==> src/rtl/dtree_pkg.sv <==
// Shared codes, targets and node states for the dynamic expression tree.
package dtree_pkg;

    localparam logic [31:0] K_LEAF = 32'd8;

    typedef enum logic [2:0] {
        M_EMPTY = 3'd0,
        M_EOF   = 3'd1,
        M_READY = 3'd2,
        M_WRITE = 3'd3,
        M_READ  = 3'd4
    } VMeta;

    typedef enum logic [2:0] {
        K_STOP  = 3'd5,
        K_ERR   = 3'd6,
        K_APPLY = 3'd7
    } VKind;

    typedef enum logic [1:0] {
        TGT_PARENT   = 2'd0,
        TGT_CHILDREN = 2'd1,
        TGT_LEFT     = 2'd2,
        TGT_RIGHT    = 2'd3
    } VTarget;

    localparam logic [1:0] COM_WORK  = 2'd0;
    localparam logic [1:0] COM_CLEAR = 2'd1;

    localparam logic [3:0] S_IDLE     = 4'd0;
    localparam logic [3:0] S_WR_L     = 4'd1;
    localparam logic [3:0] S_WR_R     = 4'd2;
    localparam logic [3:0] S_READY    = 4'd3;
    localparam logic [3:0] S_LEAF_EOF = 4'd4;
    localparam logic [3:0] S_RD_LW    = 4'd5;
    localparam logic [3:0] S_RD_L     = 4'd6;
    localparam logic [3:0] S_RD_RW    = 4'd7;
    localparam logic [3:0] S_RD_R     = 4'd8;
    localparam logic [3:0] S_ERR      = 4'd9;

    function automatic logic is_leaf_tok(input logic [31:0] tok);
        return tok >= K_LEAF;
    endfunction

endpackage

==> src/rtl/dtree_in_filter.sv <==
// Addressing filter: messages not aimed at this node read as EMPTY.
module dtree_in_filter
    import dtree_pkg::*;
#(
    parameter int DW      = 8,
    parameter int IMRIGHT = 0
) (
    input  logic [DW-1:0] pMsg,
    input  logic [1:0]    pTgt,
    input  logic [DW-1:0] lMsg,
    input  logic [1:0]    lTgt,
    input  logic [DW-1:0] rMsg,
    input  logic [1:0]    rTgt,
    output logic [DW-1:0] pSeen,
    output logic [DW-1:0] lSeen,
    output logic [DW-1:0] rSeen
);

    localparam logic [1:0] MY_TGT = (IMRIGHT != 0) ? TGT_RIGHT : TGT_LEFT;

    // Pass each message only when its target addresses this node.
    always_comb begin
        pSeen = {DW{1'b0}};
        lSeen = {DW{1'b0}};
        rSeen = {DW{1'b0}};
        if (pTgt == TGT_CHILDREN || pTgt == MY_TGT) begin
            pSeen = pMsg;
        end else begin
            pSeen = {DW{1'b0}};
        end
        if (lTgt == TGT_PARENT) begin
            lSeen = lMsg;
        end else begin
            lSeen = {DW{1'b0}};
        end
        if (rTgt == TGT_PARENT) begin
            rSeen = rMsg;
        end else begin
            rSeen = {DW{1'b0}};
        end
    end

endmodule

==> src/rtl/dyna_tree_p.sv <==
// Recursive subtree of dtree_node cells; the bottom row sees STOP from its
// missing children and error flags are ORed toward the root.
module dyna_tree_p
    import dtree_pkg::*;
#(
    parameter int DW      = 8,
    parameter int LEVEL   = 4,
    parameter int IMRIGHT = 0
) (
    input  logic          clk,
    input  logic          rst,
    input  logic [1:0]    glob_com,
    input  logic [DW-1:0] p_msg,
    input  logic [1:0]    p_tgt,
    output logic [DW-1:0] out_msg,
    output logic [1:0]    out_tgt,
    output logic          err
);

    logic [DW-1:0] lMsg_s, rMsg_s;
    logic [1:0]    lTgt_s, rTgt_s;
    logic          nodeErr_s, lErr_s, rErr_s;

    dtree_node #(.DW(DW), .LEVEL(LEVEL), .IMRIGHT(IMRIGHT)) u_node (
        .clk(clk), .rst(rst), .glob_com(glob_com),
        .p_msg(p_msg), .p_tgt(p_tgt),
        .l_msg(lMsg_s), .l_tgt(lTgt_s),
        .r_msg(rMsg_s), .r_tgt(rTgt_s),
        .out_msg(out_msg), .out_tgt(out_tgt), .err(nodeErr_s)
    );

    generate
        if (LEVEL > 0) begin : g_kids
            dyna_tree_p #(.DW(DW), .LEVEL(LEVEL - 1), .IMRIGHT(0)) u_left (
                .clk(clk), .rst(rst), .glob_com(glob_com),
                .p_msg(out_msg), .p_tgt(out_tgt),
                .out_msg(lMsg_s), .out_tgt(lTgt_s), .err(lErr_s)
            );
            dyna_tree_p #(.DW(DW), .LEVEL(LEVEL - 1), .IMRIGHT(1)) u_right (
                .clk(clk), .rst(rst), .glob_com(glob_com),
                .p_msg(out_msg), .p_tgt(out_tgt),
                .out_msg(rMsg_s), .out_tgt(rTgt_s), .err(rErr_s)
            );
        end else begin : g_bottom
            assign lMsg_s = {{(DW-3){1'b0}}, K_STOP};
            assign rMsg_s = {{(DW-3){1'b0}}, K_STOP};
            assign lTgt_s = TGT_PARENT;
            assign rTgt_s = TGT_PARENT;
            assign lErr_s = 1'b0;
            assign rErr_s = 1'b0;
        end
    endgenerate

    assign err = nodeErr_s | lErr_s | rErr_s;

endmodule

==> src/rtl/dtree_node.sv <==
// One cell of the expression tree: stores a token, routes prefix writes to its
// children and replays the subtree in the same order on READ.
module dtree_node
    import dtree_pkg::*;
#(
    parameter int DW      = 8,
    parameter int LEVEL   = 4,
    parameter int IMRIGHT = 0
) (
    input  logic          clk,
    input  logic          rst,
    input  logic [1:0]    glob_com,
    input  logic [DW-1:0] p_msg,
    input  logic [1:0]    p_tgt,
    input  logic [DW-1:0] l_msg,
    input  logic [1:0]    l_tgt,
    input  logic [DW-1:0] r_msg,
    input  logic [1:0]    r_tgt,
    output logic [DW-1:0] out_msg,
    output logic [1:0]    out_tgt,
    output logic          err
);

    localparam logic [DW-1:0] T_EMPTY = {{(DW-3){1'b0}}, M_EMPTY};
    localparam logic [DW-1:0] T_EOF   = {{(DW-3){1'b0}}, M_EOF};
    localparam logic [DW-1:0] T_READY = {{(DW-3){1'b0}}, M_READY};
    localparam logic [DW-1:0] T_READ  = {{(DW-3){1'b0}}, M_READ};
    localparam logic [DW-1:0] T_STOP  = {{(DW-3){1'b0}}, K_STOP};
    localparam logic [DW-1:0] T_ERR   = {{(DW-3){1'b0}}, K_ERR};
    localparam logic [DW-1:0] T_APPLY = {{(DW-3){1'b0}}, K_APPLY};

    logic [DW-1:0] p_s, l_s, r_s;
    logic [3:0]    state_r, nextState_s;
    logic [DW-1:0] value_r, nextValue_s, nextMsg_s;
    logic [1:0]    nextTgt_s;
    logic          nextErr_s;
    logic          inWrRd_s;

    dtree_in_filter #(.DW(DW), .IMRIGHT(IMRIGHT)) u_filter (
        .pMsg (p_msg), .pTgt (p_tgt),
        .lMsg (l_msg), .lTgt (l_tgt),
        .rMsg (r_msg), .rTgt (r_tgt),
        .pSeen(p_s),   .lSeen(l_s),   .rSeen(r_s)
    );

    assign inWrRd_s = (state_r == S_WR_L) || (state_r == S_WR_R) || (state_r == S_RD_LW) ||
                      (state_r == S_RD_L) || (state_r == S_RD_RW) || (state_r == S_RD_R);

    // Next-state, next-output and error decisions for work mode.
    always_comb begin
        nextState_s = state_r;
        nextValue_s = value_r;
        nextMsg_s   = T_EMPTY;
        nextTgt_s   = TGT_PARENT;
        nextErr_s   = err;
        if ((state_r != S_IDLE && (l_s == T_ERR || r_s == T_ERR)) ||
            (inWrRd_s && (l_s == T_STOP || r_s == T_STOP))) begin
            nextMsg_s   = T_ERR;
            nextErr_s   = 1'b1;
            nextState_s = S_ERR;
        end else begin
            case (state_r)
                S_IDLE: begin
                    if (p_s == T_APPLY) begin
                        if (LEVEL > 0) begin
                            nextValue_s = T_APPLY;
                            nextState_s = S_WR_L;
                        end else begin
                            nextMsg_s   = T_ERR;
                            nextErr_s   = 1'b1;
                            nextState_s = S_ERR;
                        end
                    end else if (is_leaf_tok(32'(p_s))) begin
                        nextValue_s = p_s;
                        nextMsg_s   = T_READY;
                        nextState_s = S_READY;
                    end else begin
                        nextState_s = S_IDLE;
                    end
                end
                S_WR_L: begin
                    if (l_s == T_READY) begin
                        nextMsg_s   = p_s;
                        nextTgt_s   = TGT_RIGHT;
                        nextState_s = S_WR_R;
                    end else if (l_s == T_EMPTY) begin
                        nextMsg_s = p_s;
                        nextTgt_s = TGT_LEFT;
                    end else begin
                        nextMsg_s = T_EMPTY;
                    end
                end
                S_WR_R: begin
                    if (r_s == T_READY) begin
                        nextMsg_s   = T_READY;
                        nextState_s = S_READY;
                    end else if (r_s == T_EMPTY) begin
                        nextMsg_s = p_s;
                        nextTgt_s = TGT_RIGHT;
                    end else begin
                        nextMsg_s = T_EMPTY;
                    end
                end
                S_READY: begin
                    if (p_s == T_READ) begin
                        nextMsg_s   = value_r;
                        nextState_s = (value_r == T_APPLY) ? S_RD_LW : S_LEAF_EOF;
                    end else begin
                        nextMsg_s = T_READY;
                    end
                end
                S_LEAF_EOF: begin
                    nextMsg_s   = T_EOF;
                    nextState_s = S_READY;
                end
                S_RD_LW, S_RD_RW: begin
                    if ((state_r == S_RD_LW ? l_s : r_s) == T_READY) begin
                        nextMsg_s   = T_READ;
                        nextTgt_s   = (state_r == S_RD_LW) ? TGT_LEFT : TGT_RIGHT;
                        nextState_s = (state_r == S_RD_LW) ? S_RD_L : S_RD_R;
                    end else begin
                        nextMsg_s = T_EMPTY;
                    end
                end
                // A child still showing READY has not yet seen the READ; treat it as a gap.
                S_RD_L: begin
                    if (l_s == T_EOF) begin
                        nextState_s = S_RD_RW;
                    end else if (l_s != T_EMPTY && l_s != T_READY) begin
                        nextMsg_s = l_s;
                    end else begin
                        nextMsg_s = T_EMPTY;
                    end
                end
                S_RD_R: begin
                    if (r_s == T_EOF) begin
                        nextMsg_s   = T_EOF;
                        nextState_s = S_READY;
                    end else if (r_s != T_EMPTY && r_s != T_READY) begin
                        nextMsg_s = r_s;
                    end else begin
                        nextMsg_s = T_EMPTY;
                    end
                end
                S_ERR: begin
                    nextMsg_s = T_ERR;
                end
                default: begin
                    nextState_s = S_IDLE;
                end
            endcase
        end
    end

    // State and output registers: reset/clear, freeze hold, or advance.
    always_ff @(posedge clk) begin
        if (rst || glob_com == COM_CLEAR) begin
            state_r <= S_IDLE;
            value_r <= {DW{1'b0}};
            out_msg <= {DW{1'b0}};
            out_tgt <= TGT_PARENT;
            err     <= 1'b0;
        end else if (glob_com[1]) begin
            state_r <= state_r;
            value_r <= value_r;
            out_msg <= out_msg;
            out_tgt <= out_tgt;
            err     <= err;
        end else begin
            state_r <= nextState_s;
            value_r <= nextValue_s;
            out_msg <= nextMsg_s;
            out_tgt <= nextTgt_s;
            err     <= nextErr_s;
        end
    end

endmodule
==> config.mk <==
export PLATFORM = ihp-sg13g2
export DESIGN_NAME = dyna_tree_p
export DESIGN_NICKNAME = d
export VERILOG_FILES = /design/src/rtl/dtree_pkg.sv /design/src/rtl/dtree_in_filter.sv /design/src/rtl/dyna_tree_p.sv /design/src/rtl/dtree_node.sv
export SDC_FILE = /design/constraint.sdc
export NUM_CORES = 2
export LEC_CHECK = 0
export ABC_AREA = 1
export BUFFER_PORTS_ARGS = -buffer_cell sg13g2_buf_2
export CAP_MARGIN = 20
export CORE_ASPECT_RATIO = 1.5
export CORE_UTILIZATION = 55
export CTS_CLUSTER_DIAMETER = 60
export DETAILED_ROUTE_END_ITERATION = 16
export PLACE_DENSITY = 0.73
export SLEW_MARGIN = 10
export SYNTH_ARGS = -nofsm -noshare
export SYNTH_HDL_FRONTEND = slang
export SYNTH_SLANG_ARGS = --single-unit
==> constraint.sdc <==
create_clock -name clk -period 1.8 [get_ports clk]
set_input_delay 0.09 -clock clk [delete_from_list [all_inputs] [get_ports clk]]
set_output_delay 0.09 -clock clk [all_outputs]
set_load 0.005 [all_outputs]
==> impl_metrics.csv <==
group,metric,value,unit
cts,cts_tree,"built",
layout,area_growth,8.93,%
setup_path,critPathMaxStageDelay,180,ps
sta,hold_violations,0,
setup_path,crit_slowest_cell,"dfrbpq_1",
sta,max_freq,571,MHz
logic_synthesis,ys.flop_type,"dfrbpq_1",
logic_synthesis,syn-cell-area,84100,um2
setup_path,worstSetupPathType,"flop to flop",
setup_path,critPathLaunchType,"flop",
setup_path,crit_arrival,1970,ps
run,cap_viol_max_count,0,
global_routing,grt_overflow,0,
setup_path,critPathRequiredTime,2020,ps
route,vias_per_cell,6.19,
sta,slew_headroom,80.8,%
sta,tightestPinTransition,482,ps
cts,cts.sinks,681,
place,dp_slack,83.2,ps
route,drc,0,
global_routing,grt_max_degree,17,
global_routing,grt_pass1_wl,273,mm
die,die_x,354,um
logic_synthesis,post_synth_num_cell_types,37,
sta,fin_ws,49.9,ps
layout,drive_gt1_share,8.70,%
logic_synthesis,yosysWarnings,1,
sta,slew_violations,0,
sta,fin_skew,8.88,ps
min_path,hold_class,"input port to flop",
setup_path,cpMostUsedCell,"buf_1",
global_routing,grtUsageTotal,12.3,%
setup_path,rrSetupSlack,50,ps
cts,clk_pin_slew,30,ps
route,drt_iter0_drc,3413,
cts,clock_latency,350,ps
logic_synthesis,yosys.area.top_type,"dfrbpq_1",
sta,finalCriticalPeriod,1750,ps
route,postRouteAntennaNets,0,
logic_synthesis,synth_top_area_share,39.7,%
power,total_power,0.0382,W
layout,insertedDiodeCount,0,
place,portBuffers,24,
place,post-dp-hpwl,142,mm
logic_synthesis,ys_ff_latch,681,
die,start_util,55.4,%
power,p_leak,4120,nW
cts,clockRootBuffer,"buf_16",
sta,post-route-period-util,97.2,%
power,p_per_area,417,nW/um2
die,die_h,514,um
logic_synthesis,avgSynthCellArea,12.8,um2
sta,setup_viol,0,
die,die_area,182000,um2
outcome,status,"complete, but fails checks",
die,coreArea,152000,um2
place,dpl-instance-area,85700,um2
setup_path,cp_cell_sequence,"inv_2 > buf_1 > buf_1 > buf_1 > buf_1 > buf_1 > buf_1 > buf_1 > buf_1 > buf_1 > buf_1 > buf_2 > buf_2 > buf_2 > buf_1 > buf_1 > buf_1 > buf_1 > buf_1 > buf_1 > buf_1 > buf_1 > a21oi_1",
setup_path,r2r.worst_path.cells,23,
route,dr_total_vias,44687,
power,peakVddDrop,12.9,mV
cts,cts_buffers,111,
route,drt_pre_antenna_iters,5,
sta,drv_fanout,1,
place,place.gp.congestion,0.548,
setup_path,cp-end-kind,"flop",
layout,nets,7205,
setup_path,critPathMaxFanout,2,
global_routing,antenna_found_initial,0,
die,ioPinCount,25,
logic_synthesis,synthTopCellsByArea,"dfrbpq_1, nand2_1, a21oi_1, nor2_1, o21ai_1",
layout,fin_area,91600,um2
sta,rsz0062_at_grt,"yes",
cts,cts_buffer_depth,3,
die,row_count,126,
die,tap_cells,0,
logic_synthesis,syn-instance-count,6552,
route,drt_wl_total,176,mm
logic_synthesis,yosysSeqAreaShare,39.7,%
cts,h-tree-depth,4,
global_routing,grt_pass1_vias,41377,
route,post_drt_wl_per_cell,24.3,um
outcome,violations,"max-fanout violations",
## layout by cell type, fill, tap and decap left out, drive strengths merged, types with 5 or more instances in the layout
cell type  count
a21oi        652
a22oi        124
buf          540
a21o          25
tiehi        681
dfrbpq       681
nand3b        35
nand3        419
nand2b        92
or2            5
nor4          86
o21ai        453
and3          19
and2          18
nor2b        117
nand2       1184
a221oi        19
nand4        107
nor2         807
nor3         349
inv          797
## cell type report
class	count	area [um2]
fillers	8522	60200
tie cells	681	4940
flip-flops and latches	681	33400
multi-input cells	4517	39800
inverters	778	4480
clock buffers	121	5360
clock inverters	19	145
repair buffers	421	3510
## synth_stat cells, types with 19 or more instances
cell      count
nand2_2     124
buf_4        92
buf_8        69
nor2b_1     100
inv_1       683
nor3_1      297
and3_1       19
dfrbpq_1    681
a21oi_1     648
nand3_1     419
buf_1       228
buf_2       181
inv_2        81
a22oi_1     124
o21ai_1     453
nand3b_1     35
nor2_2       86
nand2b_1     86
nand2_1    1060
a221oi_1     19
nor3_2       52
nor2_1      721
a21o_1       25
nand4_1     107
nor4_1       75
## power breakdown
part	total, W	internal [W]	switching (W)
Sequential	0.0211	0.0209	0.000232
Combinational	0.00268	0.000830	0.00185
Clock	0.0144	0.00957	0.00481
## metal layers
layer	GRT usage, %	routed length, um	share of wire (%)	up-vias
Metal3	16.1	65400	37	2002
Metal2	34.3	95400	54	20167
Metal1	-	-	-	22499
Metal4	0.716	14700	8.4	19
Metal5	0	109	0.062	-
## timing repair
| item | CTS | global route |
|---|---|---|
| pin swaps | 3 | 5 |
| gates resized for setup | 5 | 11 |
| setup buffers | 24 | 7 |
| endpoints found under the hold margin | 2 | 0 |
| setup endpoints to repair | 1 | 32 |
| hold buffers | 2 | 0 |
## kinds of logic (layout without fill, tap and decap cells)
kind of cell / Yosys count / after routing / synth area share (%)
AOI/OAI and AO/OA: 1273 / 1273 / 14.3
DFF: 681 / 681 / 39.7
buffers and inverters: 1353 / 1339 / 13.0
and+or+nand+nor: 3240 / 3240 / 32.9
xor gates and xnor gates: 4 / 4 / 0.0691
other: 1 / 681 / 0.00863
## stage by stage
stage / instances / hold slack, ps / utilization [%] / TNS [ps]
after floorplan: 7232 / 251 / - / 0
after global placement: 7048 / 280 / 56.5 / 0
after detailed placement: 7048 / 284 / 56.5 / 0
after CTS: 7214 / 16.9 / 60.3 / -36.0
after global routing: 7218 / 25.5 / 60.3 / -132
final: 7218 / 72.0 / 60.3 / 0
## worst min-delay path by stage
stage / depth (start not counted) / end / startpoint
final: 4 / flop / glob_com[1]
after global routing: 4 / u_node.value_r[4] / p_msg[4]
after CTS: 4 / u_node.value_r[4] / p_msg[4]
after detailed placement: 2 / flop / flop
after global placement: 2 / flop / flop
after floorplan: 0 / out_msg[1] / u_node.out_msg[1]
## worst max-delay path, delay by kind of cell, from the launching register on
family	cells	cell delay [ps]
AO/OA/AOI/OAI	1	70
buffers and inverters	22	1390
flip-flops	1	180
No activity file was read; power rests on OpenSTA's default activity.
